This design was run with a modified .lib file in place of the original IHP SG13G2 PDK's. Gate delays, capacitances and power were changed (see the excerpt below), so these are not the results of the original IHP SG13G2. The PDK's .lef, .gds and wire RC files are unchanged.

File: src/rtl/piano_pkg.sv
// piano_pkg: note codes, player states and the octave-4 half-period table shared by the piano blocks.
package piano_pkg;
   localparam int HP_W = 19;
   typedef enum logic [1:0] {ST_IDLE, ST_PLAY, ST_RELEASE} state_t;
   localparam logic [3:0] NOTE_REST = 4'd0;
   localparam logic [3:0] NOTE_C  = 4'd1;
   localparam logic [3:0] NOTE_CS = 4'd2;
   localparam logic [3:0] NOTE_D  = 4'd3;
   localparam logic [3:0] NOTE_DS = 4'd4;
   localparam logic [3:0] NOTE_E  = 4'd5;
   localparam logic [3:0] NOTE_F  = 4'd6;
   localparam logic [3:0] NOTE_FS = 4'd7;
   localparam logic [3:0] NOTE_G  = 4'd8;
   localparam logic [3:0] NOTE_GS = 4'd9;
   localparam logic [3:0] NOTE_A  = 4'd10;
   localparam logic [3:0] NOTE_AS = 4'd11;
   localparam logic [3:0] NOTE_B  = 4'd12;

   function automatic logic [HP_W-1:0] half_period(input logic [3:0] k);
      case (k)
         NOTE_C:  half_period = 19'd191110;
         NOTE_CS: half_period = 19'd180388;
         NOTE_D:  half_period = 19'd170265;
         NOTE_DS: half_period = 19'd160705;
         NOTE_E:  half_period = 19'd151685;
         NOTE_F:  half_period = 19'd143172;
         NOTE_FS: half_period = 19'd135139;
         NOTE_G:  half_period = 19'd127551;
         NOTE_GS: half_period = 19'd120395;
         NOTE_A:  half_period = 19'd113636;
         NOTE_AS: half_period = 19'd107259;
         NOTE_B:  half_period = 19'd101239;
         default: half_period = '0;
      endcase
   endfunction
endpackage

File: src/rtl/note_period_rom.sv
// note_period_rom: maps key/octave to a scaled half-period in clock cycles, floored at 2.
module note_period_rom
   import piano_pkg::*;
#(
   parameter int DIV_SHIFT = 0
) (
   input  logic [3:0]      key_i,
   input  logic [1:0]      octave_i,
   output logic [HP_W-1:0] hp_o,
   output logic            valid_o
);
   logic [HP_W-1:0] base, oct_hp, shr;

   always_comb begin
      base    = half_period(key_i);
      oct_hp  = (octave_i == 2'd0) ? base << 1 : base >> (octave_i - 2'd1);
      shr     = oct_hp >> DIV_SHIFT;
      hp_o    = (shr < HP_W'(2)) ? HP_W'(2) : shr;
      valid_o = (key_i >= NOTE_C) && (key_i <= NOTE_B);
   end
endmodule

File: src/rtl/buzzer_tone_gen.sv
// buzzer_tone_gen: square-wave buzzer driver with glitch-free note start, change and stop.
module buzzer_tone_gen
   import piano_pkg::*;
#(
   parameter int DIV_SHIFT = 0
) (
   input  logic       clk,
   input  logic       rst,
   input  logic       key_on,
   input  logic [3:0] key,
   input  logic [1:0] octave,
   output logic       buzzer,
   output logic       playing,
   output logic [3:0] cur_key
);
   state_t          state_q, state_d;
   logic [HP_W-1:0] cnt_q, cnt_d, hp_q, hp_d, rom_hp;
   logic [3:0]      key_q, key_d;
   logic            buz_q, buz_d, rom_valid, req, tgl;

   note_period_rom #(.DIV_SHIFT(DIV_SHIFT)) u_rom (
      .key_i   (key),
      .octave_i(octave),
      .hp_o    (rom_hp),
      .valid_o (rom_valid)
   );

   assign req = key_on & rom_valid;
   assign tgl = cnt_q == hp_q - HP_W'(1);

   always_comb begin
      state_d = state_q;
      cnt_d   = cnt_q;
      hp_d    = hp_q;
      buz_d   = buz_q;
      key_d   = key_q;
      if (state_q == ST_IDLE) begin
         if (req) begin
            key_d   = key;
            hp_d    = rom_hp;
            cnt_d   = '0;
            buz_d   = 1'b1;
            state_d = ST_PLAY;
         end
      end else if (!tgl) begin
         cnt_d = cnt_q + HP_W'(1);
      end else begin
         cnt_d = '0;
         buz_d = ~buz_q;
         // RELEASE is only ever entered on a rising toggle, so buz_q=1 here means this toggle ends the note
         if (req) begin
            key_d   = key;
            hp_d    = rom_hp;
            state_d = ST_PLAY;
         end else if (buz_q) begin
            key_d   = NOTE_REST;
            state_d = ST_IDLE;
         end else begin
            state_d = ST_RELEASE;
         end
      end
   end

   always_ff @(posedge clk or posedge rst) begin
      if (rst) begin
         state_q <= ST_IDLE;
         cnt_q   <= '0;
         hp_q    <= '0;
         buz_q   <= 1'b0;
         key_q   <= NOTE_REST;
      end else begin
         state_q <= state_d;
         cnt_q   <= cnt_d;
         hp_q    <= hp_d;
         buz_q   <= buz_d;
         key_q   <= key_d;
      end
   end

   assign buzzer  = buz_q;
   assign playing = state_q != ST_IDLE;
   assign cur_key = key_q;
endmodule

File: config.mk
export PLATFORM = ihp-sg13g2
export DESIGN_NAME = buzzer_tone_gen
export DESIGN_NICKNAME = d
export VERILOG_FILES = /design/src/rtl/piano_pkg.sv /design/src/rtl/note_period_rom.sv /design/src/rtl/buzzer_tone_gen.sv
export SDC_FILE = /design/constraint.sdc
export NUM_CORES = 1
export LEC_CHECK = 0
export BUFFER_PORTS_ARGS = -buffer_cell sg13g2_buf_2
export CORE_MARGIN = 20
export CORE_UTILIZATION = 30
export DETAILED_ROUTE_END_ITERATION = 12
export LIB_FILES = /design/modified/sg13g2_stdcell_typ_1p20V_25C.lib
export RECOVER_POWER = 25
export SLEW_MARGIN = 20
export SYNTH_ARGS = -nofsm -noshare
export SYNTH_HDL_FRONTEND = slang
export SYNTH_HIERARCHICAL = 1
export SYNTH_SLANG_ARGS = --single-unit
File: constraint.sdc
create_clock -name clk -period 10.3 [get_ports clk]
set_clock_uncertainty 0.1 [all_clocks]
set_input_delay 1.545 -clock clk [delete_from_list [all_inputs] [get_ports clk]]
set_output_delay 1.545 -clock clk [all_outputs]
set_load 0.005 [all_outputs]
File: ihp-sg13g2_excerpts/config.mk
# Excerpt of ihp-sg13g2/config.mk
# The design's config.mk overrides what is set with ?=.
export DONT_USE_CELLS += \
sg13g2_lgcp_1 \
sg13g2_sighold \
sg13g2_slgcp_1 \
sg13g2_dfrbp_2
export IO_PLACER_V ?= Metal2
export IO_PLACER_H ?= Metal3
export CORE_MARGIN ?= 17.5
export PLACE_DENSITY ?= 0.65
export MIN_ROUTING_LAYER    ?= Metal2
export MAX_ROUTING_LAYER    ?= Metal5
File: ihp-sg13g2_excerpts/tech.lef
# Excerpt of ihp-sg13g2/lef/sg13g2_tech.lef
LAYER Metal1
  TYPE ROUTING ;
  DIRECTION HORIZONTAL ;
  PITCH 0.42 ;
  WIDTH 0.16 ;
END Metal1
LAYER Metal2
  TYPE ROUTING ;
  DIRECTION VERTICAL ;
  PITCH 0.48 ;
  WIDTH 0.20 ;
END Metal2
LAYER Metal3
  TYPE ROUTING ;
  DIRECTION HORIZONTAL ;
  PITCH 0.42 ;
  WIDTH 0.20 ;
END Metal3
LAYER Metal4
  TYPE ROUTING ;
  DIRECTION VERTICAL ;
  PITCH 0.48 ;
  WIDTH 0.20 ;
END Metal4
LAYER Metal5
  TYPE ROUTING ;
  DIRECTION HORIZONTAL ;
  PITCH 0.42 ;
  WIDTH 0.20 ;
END Metal5
# Excerpt of ihp-sg13g2/lef/sg13g2_stdcell.lef
SITE CoreSite
  CLASS CORE ;
  SIZE 0.48 BY 3.78 ;
END CoreSite
File: ihp-sg13g2_excerpts/setRC.tcl
# Excerpt of ihp-sg13g2/setRC.tcl
# Resistance in kohm and capacitance in pF, per um of wire. Final timing uses extracted values instead.
set_layer_rc -layer Metal2 -resistance 2.53519E-03 -capacitance 1.69121E-04
set_layer_rc -layer Metal3 -resistance 1.54329E-03 -capacitance 1.82832E-04
set_layer_rc -layer Metal4 -resistance 6.31424E-04 -capacitance 1.66454E-04
set_layer_rc -layer Metal5 -resistance 6.84051E-04 -capacitance 8.57431E-05
set_wire_rc -signal -resistance 2.07259E-03 -capacitance 1.73072E-04
set_wire_rc -clock -resistance 2.48603E-03 -capacitance 1.44812E-04
File: ihp-sg13g2_excerpts/modified/cells.lib
/* modified .lib: these are not the original PDK's values */
/* Excerpt of the modified library that the flow read. Cells: for some kinds of gate, the type with
   the most instances after synthesis of the first run. It also covers part of the worst setup path
   after synthesis of the first run. Delay tables are given for some arcs of that path, cut to the
   rows and columns near its slews and loads. Of an arc's conditions, only those that set its delay
   on the path are kept. Further tables are examples, with their first few index points only. Other
   cells, attributes and tables are omitted. */
/* /design/modified/sg13g2_stdcell_typ_1p20V_25C.lib (modified) */
library (sg13g2_stdcell_typ_1p20V_25C) {
  delay_model : table_lookup;
  capacitive_load_unit (1,pf);
  leakage_power_unit : "1pW";
  time_unit : "1ns";
  voltage_unit : "1V";
  nom_voltage : 1.2;
  power_lut_template (POWER_7x7ds1) {
    variable_1 : input_transition_time;
    variable_2 : total_output_net_capacitance;
  }
  lu_table_template (TIMING_DELAY_7x7ds1) {
    variable_1 : input_net_transition;
    variable_2 : total_output_net_capacitance;
  }
  power_lut_template (passive_POWER_7x1ds1) {
    variable_1 : input_transition_time;
  }
  cell (sg13g2_a21oi_1) {
    area : 9.072;
    cell_leakage_power : 68.6862;
    pin (Y) {
      direction : "output";
      function : "!((A1*A2)+B1)";
    }
    pin (A1) {
      direction : "input";
      capacitance : 0.00316462;
    }
    pin (A2) {
      direction : "input";
      capacitance : 0.00320196;
    }
    pin (B1) {
      direction : "input";
      capacitance : 0.0030222;
    }
  }
  cell (sg13g2_a22oi_1) {
    area : 10.8486;
    pin (Y) {
      direction : "output";
      function : "!((A1*A2)+(B1*B2))";
      timing () {
        related_pin : "A1";
        timing_sense : negative_unate;
        timing_type : combinational;
        when : "(A2 * B1)";
        cell_rise (TIMING_DELAY_7x7ds1) {
          index_1 ("0.0186, 0.0966, 0.174");
          index_2 ("0.001, 0.0234");
          values ( \
            "0.0843575, 0.289458", \
            "0.127964, 0.341415", \
            "0.153895, 0.384663" \
          );
        }
      }
    }
    pin (A1) {
      direction : "input";
      capacitance : 0.00325879;
    }
    pin (A2) {
      direction : "input";
      capacitance : 0.00325047;
    }
    pin (B1) {
      direction : "input";
      capacitance : 0.00318976;
    }
    pin (B2) {
      direction : "input";
      capacitance : 0.00316616;
    }
  }
  cell (sg13g2_and2_1) {
    area : 9.072;
    pin (X) {
      direction : "output";
      function : "(A*B)";
      timing () {
        related_pin : "B";
        timing_sense : positive_unate;
        timing_type : combinational;
        cell_rise (TIMING_DELAY_7x7ds1) {
          index_1 ("0.174, 0.3294");
          index_2 ("0.001, 0.0234, 0.039");
          values ( \
            "0.190433, 0.30022, 0.367959", \
            "0.237559, 0.351258, 0.418877" \
          );
        }
      }
    }
    pin (A) {
      direction : "input";
      capacitance : 0.00274596;
    }
    pin (B) {
      direction : "input";
      capacitance : 0.00273901;
    }
  }
  cell (sg13g2_and3_1) {
    area : 12.7008;
    cell_leakage_power : 73.331;
    pin (X) {
      direction : "output";
      function : "(A*B*C)";
    }
    pin (A) {
      direction : "input";
      capacitance : 0.00273858;
    }
    pin (B) {
      direction : "input";
      capacitance : 0.00271556;
    }
    pin (C) {
      direction : "input";
      capacitance : 0.00272428;
    }
  }
  cell (sg13g2_buf_2) {
    area : 9.072;
    cell_leakage_power : 98.0343;
    pin (X) {
      direction : "output";
      function : "A";
    }
    pin (A) {
      direction : "input";
      capacitance : 0.00293357;
    }
  }
  cell (sg13g2_buf_8) {
    area : 23.5872;
    pin (X) {
      direction : "output";
      function : "A";
      timing () {
        related_pin : "A";
        timing_sense : positive_unate;
        timing_type : combinational;
        cell_fall (TIMING_DELAY_7x7ds1) {
          index_1 ("0.0186, 0.0966");
          index_2 ("0.001, 0.1872");
          values ( \
            "0.116625, 0.23788", \
            "0.185366, 0.308859" \
          );
        }
      }
    }
    pin (A) {
      direction : "input";
      capacitance : 0.00959367;
    }
  }
  cell (sg13g2_dfrbpq_1) {
    area : 48.9888;
    cell_leakage_power : 347.151;
    pin (Q) {
      direction : "output";
      function : "IQ";
      timing () {
        related_pin : "CLK";
        timing_sense : non_unate;
        timing_type : rising_edge;
        cell_rise (TIMING_DELAY_7x7ds1) {
          index_1 ("0.0186, 0.0966, 0.174");
          index_2 ("0.001, 0.0234, 0.039");
          values ( \
            "0.223526, 0.316825, 0.378767", \
            "0.277253, 0.371374, 0.433482", \
            "0.313959, 0.407907, 0.47" \
          );
        }
      }
    }
    pin (CLK) {
      direction : "input";
      capacitance : 0.0034621;
      internal_power () {
        rise_power (passive_POWER_7x1ds1) {
          index_1 ("0.0186, 0.0966");
          values ( \
            "0.0143608, 0.0138587" \
          );
        }
      }
    }
    pin (D) {
      direction : "input";
      capacitance : 0.00177452;
    }
    pin (RESET_B) {
      direction : "input";
      capacitance : 0.00635832;
    }
    ff (IQ,IQN) {
      clear : "RESET_B'";
      clocked_on : "CLK";
      next_state : "D";
    }
  }
  cell (sg13g2_inv_1) {
    area : 5.4432;
    cell_leakage_power : 52.9227;
    pin (Y) {
      direction : "output";
      function : "!(A)";
    }
    pin (A) {
      direction : "input";
      capacitance : 0.00321154;
    }
  }
  cell (sg13g2_inv_4) {
    area : 10.8864;
    pin (Y) {
      direction : "output";
      function : "!(A)";
      timing () {
        related_pin : "A";
        timing_sense : negative_unate;
        timing_type : combinational;
        cell_rise (TIMING_DELAY_7x7ds1) {
          index_1 ("0.174, 0.3294");
          index_2 ("0.001, 0.0936");
          values ( \
            "0.069107, 0.291819", \
            "0.0836372, 0.386191" \
          );
        }
      }
    }
    pin (A) {
      direction : "input";
      capacitance : 0.0125676;
    }
  }
  cell (sg13g2_mux2_1) {
    area : 18.144;
    cell_leakage_power : 113.316;
    pin (X) {
      direction : "output";
      function : "(!S*A0)+(S*A1)";
      timing () {
        related_pin : "A0";
        timing_sense : positive_unate;
        timing_type : combinational;
        cell_rise (TIMING_DELAY_7x7ds1) {
          index_1 ("0.0186, 0.0966");
          index_2 ("0.001, 0.0234, 0.039");
          values ( \
            "0.0863164, 0.163473, 0.211971", \
            "0.125117, 0.202637, 0.251241" \
          );
        }
      }
      internal_power () {
        related_pin : "S";
        rise_power (POWER_7x7ds1) {
          index_1 ("0.0186, 0.0966, 0.174");
          index_2 ("0.001, 0.0234, 0.039");
          values ( \
            "0.0141598, 0.0147535, 0.0147964", \
            "0.0140173, 0.0145809, 0.014672", \
            "0.0139686, 0.0144218, 0.0145179" \
          );
        }
      }
    }
    pin (A0) {
      direction : "input";
      capacitance : 0.00386496;
    }
    pin (A1) {
      direction : "input";
      capacitance : 0.00400961;
    }
    pin (S) {
      direction : "input";
      capacitance : 0.00701993;
    }
  }
  cell (sg13g2_nand2_1) {
    area : 7.2576;
    cell_leakage_power : 34.1232;
    pin (Y) {
      direction : "output";
      function : "!(A*B)";
    }
    pin (A) {
      direction : "input";
      capacitance : 0.0041846;
    }
    pin (B) {
      direction : "input";
      capacitance : 0.00431827;
    }
  }
  cell (sg13g2_nand4_1) {
    area : 10.8864;
    pin (Y) {
      direction : "output";
      function : "!(A*B*C*D)";
      timing () {
        related_pin : "C";
        timing_sense : negative_unate;
        timing_type : combinational;
        cell_fall (TIMING_DELAY_7x7ds1) {
          index_1 ("0.0966, 0.174");
          index_2 ("0.001, 0.0234");
          values ( \
            "0.17718, 0.485202", \
            "0.207469, 0.529257" \
          );
        }
      }
    }
    pin (A) {
      direction : "input";
      capacitance : 0.00416299;
    }
    pin (B) {
      direction : "input";
      capacitance : 0.00436499;
    }
    pin (C) {
      direction : "input";
      capacitance : 0.00439215;
    }
    pin (D) {
      direction : "input";
      capacitance : 0.00434904;
    }
  }
  cell (sg13g2_nor2_1) {
    area : 7.2576;
    cell_leakage_power : 67.168;
    pin (Y) {
      direction : "output";
      function : "!(A+B)";
      timing () {
        related_pin : "B";
        timing_sense : negative_unate;
        timing_type : combinational;
        cell_fall (TIMING_DELAY_7x7ds1) {
          index_1 ("0.0186, 0.0966, 0.174");
          index_2 ("0.0234, 0.039, 0.0648");
          values ( \
            "0.0951254, 0.139592, 0.213033", \
            "0.154517, 0.202776, 0.277822", \
            "0.198863, 0.255663, 0.337597" \
          );
        }
      }
    }
    pin (A) {
      direction : "input";
      capacitance : 0.00340556;
    }
    pin (B) {
      direction : "input";
      capacitance : 0.00326935;
    }
  }
  cell (sg13g2_o21ai_1) {
    area : 9.072;
    cell_leakage_power : 75.984;
    pin (Y) {
      direction : "output";
      function : "!((A1+A2)*B1)";
      timing () {
        related_pin : "A1";
        timing_sense : negative_unate;
        timing_type : combinational;
        cell_rise (TIMING_DELAY_7x7ds1) {
          index_1 ("0.0186, 0.0966");
          index_2 ("0.001, 0.0234");
          values ( \
            "0.098257, 0.328732", \
            "0.140162, 0.376367" \
          );
        }
      }
      internal_power () {
        related_pin : "B1";
        rise_power (POWER_7x7ds1) {
          index_1 ("0.0186, 0.0966, 0.174");
          index_2 ("0.001, 0.0234, 0.039");
          values ( \
            "0.0029517, 0.0038468, 0.00383351", \
            "0.00268439, 0.00343542, 0.00350335", \
            "0.00294282, 0.0031833, 0.00342096" \
          );
        }
      }
    }
    pin (A1) {
      direction : "input";
      capacitance : 0.00414701;
    }
    pin (A2) {
      direction : "input";
      capacitance : 0.00410894;
    }
    pin (B1) {
      direction : "input";
      capacitance : 0.00394784;
    }
  }
  cell (sg13g2_or3_1) {
    area : 12.7008;
    cell_leakage_power : 69.4961;
    pin (X) {
      direction : "output";
      function : "(A+B+C)";
      timing () {
        related_pin : "A";
        timing_sense : positive_unate;
        timing_type : combinational;
        cell_rise (TIMING_DELAY_7x7ds1) {
          index_1 ("0.0186, 0.0966");
          index_2 ("0.001, 0.0234");
          values ( \
            "0.0684298, 0.140129", \
            "0.111769, 0.183886" \
          );
        }
      }
    }
    pin (A) {
      direction : "input";
      capacitance : 0.0028796;
    }
    pin (B) {
      direction : "input";
      capacitance : 0.00280567;
    }
    pin (C) {
      direction : "input";
      capacitance : 0.00266742;
    }
  }
  cell (sg13g2_xor2_1) {
    area : 14.5152;
    cell_leakage_power : 79.4713;
    pin (X) {
      direction : "output";
      function : "(A^B)";
      timing () {
        related_pin : "B";
        timing_sense : positive_unate;
        timing_type : combinational;
        when : "!A";
        cell_fall (TIMING_DELAY_7x7ds1) {
          index_1 ("0.0966, 0.174, 0.3294");
          index_2 ("0.001, 0.0234");
          values ( \
            "0.217625, 0.338596", \
            "0.25886, 0.382875", \
            "0.31732, 0.447387" \
          );
        }
      }
    }
    pin (A) {
      direction : "input";
      capacitance : 0.00666451;
    }
    pin (B) {
      direction : "input";
      capacitance : 0.00595731;
    }
  }
}
The following results are with the modified .lib, not the original.
## After elaboration in Yosys (flattened, before gate mapping)

Memories as Yosys holds them, arrays and structs flattened.
Index checks and enable logic that the tools add are counted.

| storage, ports and cells | value |
|---|---|
| register bits | 45 |
| ROM bits | 288 |
| input bits | 9 |
| output and inout bits | 6 |
| word-level logic and storage cells | 46 |
| memories kept | 1 |

| operators by class | value |
|---|---|
| $add $sub $neg | 3 |
| $lt $le $gt $ge | 3 |
| equality and inequality tests | 3 |
| shift operators | 1 |
| muxes and demuxes | 21 |
| bitwise operators | 2 |
| reduce and logical (&&, ||, !) cells | 7 |

Memories:

| name | depth | bits a word | rd ports | clocked after memory_dff | write ports | RTL line | text |
|---|---|---|---|---|---|---|---|
| (no name shown) | 16 | 18 | 1 | 0 | 0 | piano_pkg.sv:20 | `case (k)` |

Operator list:

| operator | number |
|---|---|
| $mux W19 | 8 |
| $mux W4 | 5 |
| $add A19 B1 Y19 const B | 1 |
| $eq A19 B19 Y1 | 1 |
| $lt A19 B2 Y1 const B | 1 |
| $shr A19 B2 Y19 | 1 |
| $sub A19 B1 Y19 const B | 1 |
| $mux W2 | 5 |
| $ge A4 B1 Y1 const B | 1 |
| $le A4 B4 Y1 const B | 1 |
| $logic_not A2 Y1 | 2 |
| $reduce_bool A2 Y1 | 2 |
| $mux W1 | 3 |
| $ne A3 B3 Y1 const B | 1 |
| $reduce_and A3 Y1 | 1 |
| $ne A2 B2 Y1 const B | 1 |
| $reduce_and A2 Y1 | 1 |
| $sub A2 B1 Y2 const B | 1 |
| $and A1 B1 Y1 | 1 |
| $logic_and A1 B1 Y1 | 1 |
| $not A1 Y1 | 1 |

## Logic depth before layout (Yosys ltp)

Gate-level depths: netlist of the first run.

| depth | value |
|---|---|
| word-level depth | 8 |
| mapped depth | 12 |
| depth with buffers taken out | 11 |

## Modules after synthesis

Netlist of the first run, hierarchy kept.

Modules (own cells, without submodules):

| module | times used | cells each | area each (um^2) | sequential area each (um^2) |
|---|---|---|---|---|
| buzzer_tone_gen | 1 | 288 | 4,913.2 | 2,204.5 |
| note_period_rom | 1 | 266 | 2,688.2 | 0.0 |

## Worst setup path after synthesis of the first run

No wires, ideal clock.

| path | value |
|---|---|
| kind | input -> register |
| start point | input port key[3] |
| end point | register cnt_q[18] |
| setup time | 0.187 ns |
| data arrival time | 4.172 ns |
| data required time | 10.013 ns |
| path slack | 5.841 ns |
| stages | 12 |
| buffers on the path | 3 |
| path through | buf_8 buf_8 buf_2 a22oi_1 and2_1 nor2_1 inv_4 nand4_1 nor3_2 nand4_1 xor2_1 nor2_2 |

| on the way | value |
|---|---|
| longest elaborated chain between the ends | 4 |
| elaborated cells on any way between the ends | 5 |
| those cells by class | order compare: 2; eq/ne: 1; bitwise: 1; reduce/logical: 1 |

Ends and longest elaborated chain:

| element | RTL line | text |
|---|---|---|
| start: declaration | buzzer_tone_gen.sv:10 | `input logic [3:0] key,` |
| $ge A4 B1 Y1 or $le A4 B4 Y1 (tied branches) | note_period_rom.sv:19 | `valid_o = (key_i >= NOTE_C) && (key_i <= NOTE_B);` |
| $logic_and A1 B1 Y1 * | note_period_rom.sv:19 |  |
| net rom_valid | buzzer_tone_gen.sv:19 | `logic buz_q, buz_d, rom_valid, req, tgl;` |
| $and A1 B1 Y1 * | buzzer_tone_gen.sv:28 | `assign req = key_on & rom_valid;` |
| $ne A2 B2 Y1 (no line) * | - |  |
| end signal: assignment | buzzer_tone_gen.sv:73 | `cnt_q <= cnt_d;` |
| end: declaration | buzzer_tone_gen.sv:17 | `logic [HP_W-1:0] cnt_q, cnt_d, hp_q, hp_d, rom_hp;` |

Mark *: on every way through the listed nets, which the timed path passes. The rest lies on a longest branch.
A chain may end at the register's enable or synchronous reset.

## Final worst setup path of the first run

| path | value |
|---|---|
| start point | input port key[0] |
| end point | register cnt_q[18] |

Same word-level chain as after synthesis.

## Use of the excerpt's cells after synthesis of the first run

Instances and area:

| cell | number | area (um^2) |
|---|---|---|
| o21ai_1 | 67 | 607.8 |
| nor2_1 | 52 | 377.4 |
| dfrbpq_1 | 45 | 2,204.5 |
| a21oi_1 | 44 | 399.2 |
| nand2_1 | 42 | 304.8 |
| mux2_1 | 27 | 489.9 |
| a22oi_1 | 25 | 271.2 |
| inv_1 | 21 | 114.3 |
| xor2_1 | 13 | 188.7 |
| buf_2 | 11 | 99.8 |
| buf_8 | 10 | 235.9 |
| or3_1 | 8 | 101.6 |
| and3_1 | 7 | 88.9 |
| nand4_1 | 7 | 76.2 |
| and2_1 | 7 | 63.5 |
| inv_4 | 2 | 21.8 |
| types not in the excerpt (23) | 166 | 1,955.9 |
| all cells | 554 | 7,601.4 |

## Cell delays on the worst setup path before layout of the first run

No wires, ideal clock.

| launch | value |
|---|---|
| kind | input -> register |
| arrival at the input port | 1.5450 ns |

Arcs:

| cell | timing arc | edge in and out | slew at the input (ns) | output load (pF) | arc delay (ns) |
|---|---|---|---|---|---|
| buf_8 | A -> X | fall -> fall | 0.0000 | 0.0349 | 0.1222 |
| buf_8 | A -> X | fall -> fall | 0.0518 | 0.0334 | 0.1671 |
| buf_2 | A -> X | fall -> fall | 0.0537 | 0.0333 | 0.2242 |
| a22oi_1 | A1 -> Y | fall -> rise | 0.1166 | 0.0100 | 0.2226 |
| and2_1 | B -> X | rise -> rise | 0.1997 | 0.0062 | 0.2239 |
| nor2_1 | B -> Y | rise -> fall | 0.0665 | 0.0348 | 0.1659 |
| inv_4 | A -> Y | fall -> rise | 0.2036 | 0.0309 | 0.1487 |
| nand4_1 | C -> Y | rise -> fall | 0.1240 | 0.0151 | 0.3850 |
| nor3_2 | C -> Y | fall -> rise | 0.3590 | 0.0194 | 0.2802 |
| nand4_1 | D -> Y | rise -> fall | 0.2576 | 0.0059 | 0.3089 |
| xor2_1 | B -> X | fall -> fall | 0.1955 | 0.0061 | 0.2954 |
| nor2_2 | B -> Y | fall -> rise | 0.1658 | 0.0018 | 0.0830 |

| end of the path | value |
|---|---|
| data arrival time | 4.1720 ns |
| data required time | 10.0131 ns |
| path slack | 5.8411 ns |

The following results are with the modified .lib, not the original.
==> results of run 1 <==
logic make-up (layout without fill, tap and decap cells):
| kind of cell | Yosys count | in the layout | synth area share |
|---|---|---|---|
| simple gates | 239 | 239 | 0.292 |
| compound gates | 157 | 157 | 0.206 |
| buf+inv | 63 | 105 | 0.104 |
| flops | 45 | 45 | 0.290 |
| mux | 27 | 27 | 0.0644 |
| xor+xnor | 23 | 23 | 0.0439 |
path summary, 6_finish.rpt:
kind	from	end	slack, ps	cells past startpoint
hold / removal	hp_q[18]	hp_q[18]	370	1
min in group asynchronous	rst	cnt_q[0]	1770	2
max in group asynchronous	rst	cur_key[3]	6650	5
hold reg to reg	hp_q[18]	hp_q[18]	370	1
setup / recovery	key[0]	cnt_q[18]	5670	13
setup reg to reg	hp_q[1]	hp_q[16]	5820	10
power by group:
group | switching [µW] | total [µW] | internal, µW
Combinational | 92.3 | 209 | 116
Clock | 48.0 | 148 | 99.7
Sequential | 37.3 | 407 | 370
Total | 178 | 764 | 586
per-layer routing:
layer / wire length, µm / vias up
Metal4: 857 / 6
Metal1: - / 2079
Metal2: 7160 / 1883
Metal3: 7070 / 145
Metal5: 46 / -
metrics by stage:
stage	hold slack (ps)	power (µW)
CTS	376	765
global route	386	794
floorplan	324	596
detailed placement	352	619
global placement	348	618
finish	372	764
cell type report:
cell class	count	area share
multi-input cells	446	0.598
inverters	26	0.0205
repair buffers	67	0.0661
clock buffers	9	0.0275
clock inverters	3	0.00212
flip-flops and latches	45	0.286
flip-flops by register name, indices dropped and copies added (netlist names):
| name | flops |
|---|---|
| buzzer | 1 |
| cnt_q | 19 |
| hp_q | 19 |
| state_q | 2 |
| cur_key | 4 |
cell usage in the layout (no fill, tap or decap), types with 19 or more instances in the layout:
cell type	n
o21ai_1	67
buf_1	54
nor2_1	52
dfrbpq_1	45
a21oi_1	44
nand2_1	42
mux2_1	27
a22oi_1	25
inv_1	24
nor2b_1	21
nor3_1	20
nand3_1	19
==> flow_metrics.tcl, run 1 <==
set metrics [dict create \
    fin_util 0.313 \
    hold_violations 0 \
    grt_max_degree 9 \
    die_w_um 199 \
    avgSynthCellArea_um2 13.7 \
    worst_hold_path_type "reg -> reg" \
    metal3_usage 0.0869 \
    tns_ps 0 \
    grt_pass1_wl_um 24400 \
    grtUsageTotal 0.0515 \
    dieArea_um2 39700 \
    clk_path_buf_depth 2 \
    gr-total-overflow 0 \
    cp_slowest_cell "nand4_1" \
    critPathCaptureType "flip-flop" \
    cts_setup_buffers 0 \
    start_kind "primary input" \
    drc 0 \
    fin_ws_ps 5670 \
    synthFlopType "dfrbpq_1" \
    synth.area.top_cells "dfrbpq_1 29%, o21ai_1 8.0%, mux2_1 6.4%, a21oi_1 5.3%, nor2_1 5.0%" \
    nets 604 \
    cts.htree.levels 3 \
    grtUsagemetal2 0.123 \
    dp_slack_ps 5260 \
    synth_fp_nets 563 \
    coreArea_um2 24600 \
    drv_fanout 0 \
    yosysMostFrequentCell "o21ai_1" \
    clkSinkCount 45 \
    cts_resized 0 \
    ff_latch_area_um2 2200 \
    fmaxAchievable_ghz 0.216 \
    p_leak_uw 0.581 \
    place.gp.congestion 0.472 \
    path_cells "buf_2, nor2_2, buf_1, nor2_1, a22oi_1, and2_1, nor2_1, inv_4, nand4_1, nor3_2, nand4_1, xor2_1, nor2_2" \
    dp_cells 584 \
    worstPathArrival_ps 4730 \
    final_area_um2 7710 \
    fp-row-count 41 \
    fill_cells 1672 \
    use_metal4 0 \
    finalSetupViolCount 0 \
    drtAntennaViolNets 0 \
    slew_headroom 0.721 \
    grt_pass1_vias 4063 \
    worstSetupPathType "in -> reg" \
    cpPeakStageDelay_ps 440 \
    placed_area_um2 7480 \
    port-buffer-count 14 \
    die_h_um 199 \
    yosysTopAreaCellShare 0.290 \
    synth_cells 554 \
    p_per_area_nw_per_um2 99.1 \
    vias_per_cell 6.90 \
    synth_seq_area_share 0.290 \
    yosys_warnings 4 \
    maxCapViolCount 0 \
    drv_slew 0 \
    worst-endpoint-required_ps 10400 \
    area_delta_synth_final_pct 1.41 \
    syn_area_um2 7600 \
    tap_cells 0 \
    yosysUniqueCellTypes 39 \
    yosys-top-cells-count "67 x o21ai_1, 52 x nor2_1, 45 x dfrbpq_1" \
    numCtsBuffers 9 \
    path_buf_inv 3 \
    clkLatencyLatePin_ps 380 \
    top_usage_layer "Metal2" \
    wl_per_cell_um 25.4 \
    routed_wl_um 15100 \
    worst_pin_slew_ps 699 \
    initial_core_util 0.309 \
    num_vias 4113 \
    multiInputGateArea_um2 4610 \
    stdcell_count 596 \
    cts_tree "built" \
    io_pins 15 \
    drive_gt1_frac 0.0721 \
    root_buffer "buf_8" \
    synth_seq_cells 45 \
    drtPass1Iterations 4 \
    cp_top_family "simple AND/OR/NAND/NOR gates" \
    status "finished, final reports clean" \
    yosysTopAreaCell "dfrbpq_1" \
    antenna_found_initial 0 \
    worstPathMaxFanout 8 \
    period_needed_ps 4630 \
    drt-initial-drc-count 301 \
    cts_hold_buf 0 \
    dp_hpwl_um 12000 \
    ir_drop_uv 2390 \
    period_share 0.449 \
    rsz0062_at_grt "false" \
    diodes 0 \
    path_clk_slew_ps 60 \
]
Power figures use the tool's default switching activity.
==> inputs of run 2 (changes only) <==
Clock period 10.3 ns to 4.01 ns, I/O delays scaled along.
The following results are with the modified .lib, not the original.
==> run 2 against run 1 <==
Worst hold slack worse by 10 ps. Core utilization is 0.30 points higher. Clock power increased to 2.6 times the previous value. Final cell count up 1.5%. Critical path depth down 2. Sequential share of layout area fell by 0.27 points. Non-clock buffer count up 9. First-iteration DRC count shrank 2.7%. Combinational power grew to 2.6 times the previous value. Setup slack got worse by 5300 ps. Total power grew to 2.6 times the previous value. Critical endpoint is now cur_key[3]. Largest power group unchanged.
==> flow_metrics.tcl, run 2 (synthesis results as in run 1) <==
set metrics [dict create \
    status "finished, final reports clean" \
    cts_setup_buffers 0 \
    layout_commonest_cell "o21ai_1" \
    cts_tree "built" \
    worst_hold_path_type "reg -> reg" \
    drtPass1Iterations 5 \
    grt_pass1_vias 4057 \
    whs_path_depth 1 \
    wl_per_cell_um 25.5 \
    clkLatencyLatePin_ps 380 \
    die_h_um 199 \
    rsz0062_at_grt "false" \
    port-buffer-count 14 \
    dp_hpwl_um 12500 \
    drc 0 \
    gr-total-overflow 0 \
    cts_hold_buf 0 \
    tap_cells 0 \
    vias_per_cell 6.93 \
    clk_path_buf_depth 2 \
    drt-initial-drc-count 293 \
    num_vias 4195 \
    cts_resized 0 \
    hold_violations 0 \
    path_clk_slew_ps 60 \
    die_w_um 199 \
    antenna_found_initial 0 \
    diodes 0 \
    io_pins 15 \
    worst_pin_slew_ps 518 \
    finalSetupViolCount 0 \
    grt_max_degree 9 \
    numCtsBuffers 9 \
    coreArea_um2 24600 \
    final_cell_mix "67 x o21ai_1, 58 x buf_1, 52 x nor2_1" \
    drive_gt1_frac 0.0793 \
    p_leak_uw 0.574 \
    reg2reg_slack_ps 340 \
    period_share 0.915 \
    place.gp.congestion 0.475 \
    drv_slew 0 \
    worstPathMaxFanout 8 \
    critPathCaptureType "flip-flop" \
    grtUsageTotal 0.0525 \
    r2r_start "hp_q[1]" \
    drtAntennaViolNets 0 \
    drv_fanout 0 \
    slew_headroom 0.794 \
    clkSinkCount 45 \
    p_per_area_nw_per_um2 253 \
    hp-start "hp_q[16]" \
    dieArea_um2 39700 \
    routed_wl_um 15500 \
    maxCapViolCount 0 \
    worst-endpoint-required_ps 4120 \
    start_kind "flip-flop" \
    worstPathArrival_ps 3780 \
    grt_pass1_wl_um 24800 \
    cts.htree.levels 3 \
    holdWs_ps 362 \
    nets 613 \
    rr_endpoint "cur_key[3]" \
    tns_ps 0 \
    fin_util 0.316 \
    fmaxAchievable_ghz 0.272 \
    fp-row-count 41 \
    initial_core_util 0.309 \
    period_needed_ps 3670 \
    worstSetupPathType "reg -> reg" \
    area_delta_synth_final_pct 2.39 \
    worst-r2r-cell-count 11 \
    root_buffer "buf_8" \
    hold_path_end "hp_q[16]" \
    ir_drop_uv 3600 \
]
-- run 2: final cells by class --
cell class,instances,area [µm²]
fill,1708,16800
multi-input combinational,446,4610
sequential,45,2200
timing repair buffer,76,584
clock buffer,9,212
inverter,26,158
clock inverter,3,16.3
-- run 2: power by group --
group | internal (µW) | total (µW) | switching, µW
clock network | 256 | 381 | 124
registers | 949 | 1050 | 98.7
logic | 301 | 540 | 238
-- run 2: per-stage QoR --
step	power, µW	cell area, µm²	setup slack (ps)	cells
after floorplan	1530	7600	495	554
after global placement	1600	7570	400	593
after detailed placement	1600	7570	372	593
after CTS	1970	7800	353	605
after global routing	2050	7780	90.6	605
final	1970	7780	340	605
-- run 2: worst max-delay path, cell delays in order, from the launching register on --
cell	delay, ps
dfrbpq_1	360
or4_1	300
nor4_1	450
nand2_1	270
mux2_1	230
and4_1	240
a22oi_1	220
buf_1	400
buf_2	400
buf_1	250
or3_1	120
and3_1	180
-- run 2: how the worst max path moves through the flow --
stage,from,endpoint,slack (ps)
after floorplan,key[3],cnt_q[18],490
after global routing,hp_q[1],cur_key[3],90
after global placement,hp_q[1],hp_q[2],400
after CTS,hp_q[1],cur_key[0],350
after detailed placement,hp_q[1],cur_key[0],370
final,hp_q[1],cur_key[3],340
-- run 2: metal layers --
| layer | vias to the layer above | wire [µm] | global-route usage | part of all wire |
|---|---|---|---|---|
| Metal5 | - | 31 | 0 | 0.0020 |
| Metal4 | 6 | 1050 | 0.000564 | 0.068 |
| Metal3 | 191 | 7080 | 0.0848 | 0.46 |
| Metal2 | 1901 | 7290 | 0.130 | 0.47 |
| Metal1 | 2097 | - | - | - |
==> inputs of run 3 (changes only) <==
Settings changed: CORE_MARGIN 20 to not set, SYNTH_HIERARCHICAL 1 to not set.
The following results are with the modified .lib, not the original.
==> run 3 against run 2 <==
Register-to-register slack got worse by 30 ps. First-iteration DRC count grew 20%. Setup slack got worse by 34 ps. Combinational power decreased by 54%. Core utilization rose by 0.45 points. Synthesized cell count fell by 2.3%.
==> flow_metrics.tcl, run 3 <==
set metrics [dict create \
    clk_path_buf_depth 2 \
    wl_per_cell_um 26.6 \
    worstSetupPathType "reg -> reg" \
    yosysUniqueCellTypes 33 \
    dieArea_um2 36000 \
    cts_hold_buf 0 \
    drive_gt1_frac 0.0503 \
    fin_ws_ps 306 \
    dp_hpwl_um 12000 \
    holdWs_ps 377 \
    syn_area_um2 7180 \
    synth_fp_nets 550 \
    grtUsageTotal 0.0581 \
    routed_wl_um 15400 \
    layout_commonest_cell "o21ai_1" \
    fill_cells 1557 \
    nets 585 \
    yosysTopAreaCellShare 0.307 \
    fin_util 0.321 \
    vias_per_cell 7.24 \
    grt_max_degree 9 \
    synth_seq_cells 45 \
    p_int_uw 1220 \
    clkLatencyLatePin_ps 380 \
    yosys_warnings 1 \
    period_needed_ps 3700 \
    slew_headroom 0.772 \
    avgSynthCellArea_um2 13.3 \
    synth_cells 541 \
    synth.area.top_cells "dfrbpq_1 31%, o21ai_1 8.6%, nand2_1 5.9%, a21oi_1 5.8%, nor2_1 5.8%" \
    grt_pass1_vias 3963 \
    final_cell_mix "68 x o21ai_1, 58 x nand2_1, 57 x nor2_1, 57 x buf_1, 46 x a21oi_1" \
    period_share 0.924 \
    p_per_area_nw_per_um2 204 \
    drv_fanout 0 \
    yosysMostFrequentCell "o21ai_1" \
    worstPathMaxFanout 8 \
    die_w_um 190 \
    maxCapViolCount 0 \
    drtPass1Iterations 4 \
    status "finished, final reports clean" \
    worst-endpoint-required_ps 4100 \
    ir_drop_uv 2730 \
    fp-row-count 40 \
    clkSinkCount 45 \
    cts_resized 0 \
    drv_slew 0 \
    worst_hold_path_type "reg -> reg" \
    p_sw_frac 0.198 \
    pwr-share-clk 0.252 \
    area_delta_synth_final_pct 4.04 \
    critPathCaptureType "flip-flop" \
    cts_tree "built" \
    hold_violations 0 \
    initial_core_util 0.308 \
    start_kind "flip-flop" \
    pwr-share-comb 0.163 \
    synth_seq_area_share 0.307 \
    drc 0 \
    cts.htree.levels 3 \
    cts_setup_buffers 0 \
    p_seq_frac 0.585 \
    rsz0062_at_grt "false" \
    grt_pass1_wl_um 24800 \
    yosys-top-cells-count "68 x o21ai_1, 58 x nand2_1, 57 x nor2_1" \
    final_area_um2 7470 \
    p_switching_uw 301 \
    synthFlopType "dfrbpq_1" \
    finalSetupViolCount 0 \
    io_pins 15 \
    die_h_um 190 \
    placed_area_um2 7240 \
    path_clk_slew_ps 60 \
    drtAntennaViolNets 0 \
    dp_slack_ps 329 \
    port-buffer-count 14 \
    drt-initial-drc-count 352 \
    p_leak_uw 0.544 \
    tns_ps 0 \
    fmaxAchievable_ghz 0.270 \
    num_vias 4175 \
    coreArea_um2 23300 \
    tap_cells 0 \
    worstPathArrival_ps 3800 \
    yosysTopAreaCell "dfrbpq_1" \
    gr-total-overflow 0 \
    antenna_found_initial 0 \
    worst_pin_slew_ps 572 \
    place.gp.congestion 0.498 \
    root_buffer "buf_8" \
    diodes 0 \
    numCtsBuffers 9 \
]
==> run 3: logic make-up after synthesis <==
logic type	Yosys count	share of synthesized area
muxes	22	0.0584
xor gates and xnor gates	34	0.0687
buffers and inverters	66	0.0821
and+or+nand+nor	226	0.281
DFF	45	0.307
AOI/OAI and AO/OA	148	0.203
==> run 3: metal layers <==
| layer | wire length, µm | part of all wire | up-vias | global-route usage |
|---|---|---|---|---|
| Metal5 | 7 | 0.00046 | - | 0 |
| Metal4 | 1190 | 0.078 | 4 | 0.00235 |
| Metal3 | 6710 | 0.44 | 233 | 0.0862 |
| Metal2 | 7440 | 0.48 | 1927 | 0.151 |
| Metal1 | - | - | 2011 | - |
==> run 3: power groups by stage <==
stage	logic, µW	clock network (µW)	registers [µW]
6_report	249	384	891
4_1_cts	246	390	891
5_1_grt	270	411	896
2_1_floorplan	215	0	882
3_3_place_gp	241	0	904
3_5_place_dp	246	0	906
==> run 3: through the flow <==
stage	total power, µW	cells
floorplan	1100	541
global placement	1150	565
detailed placement	1150	565
CTS	1530	577
global route	1580	577
finish	1520	577
==> run 3: final cells by class <==
class                           count  area (µm²)  share of cell area
Clock inverter                      3        16.3             0.00219
Timing Repair Buffer               73         559              0.0748
Sequential cell                    45        2200               0.295
Inverter                           17        92.5              0.0124
Multi-Input combinational cell    430        4390               0.587
Clock buffer                        9         212              0.0284
==> run 3: final timing paths <==
| path | from | end | slack (ps) | cells after the start |
|---|---|---|---|---|
| worst max-delay path | hp_q[1] | cnt_q[18] | 310 | 11 |
| worst min-delay path | hp_q[18] | hp_q[18] | 380 | 1 |
| worst max register to register | hp_q[1] | cnt_q[18] | 310 | 11 |
| worst min register to register | hp_q[18] | hp_q[18] | 380 | 1 |
| max in group asynchronous | rst | cnt_q[2] | 1650 | 4 |
| min in group asynchronous | rst | hp_q[12] | 860 | 2 |
==> run 3: critical path, cell delays in order, from the launching register on <==
cell,delay [ps]
dfrbpq_1,380
or4_1,390
nor4_2,280
buf_1,350
mux2_1,250
a21oi_1,130
nand4_1,310
buf_1,290
nor3_1,290
or2_1,260
buf_1,370
nor2_1,110
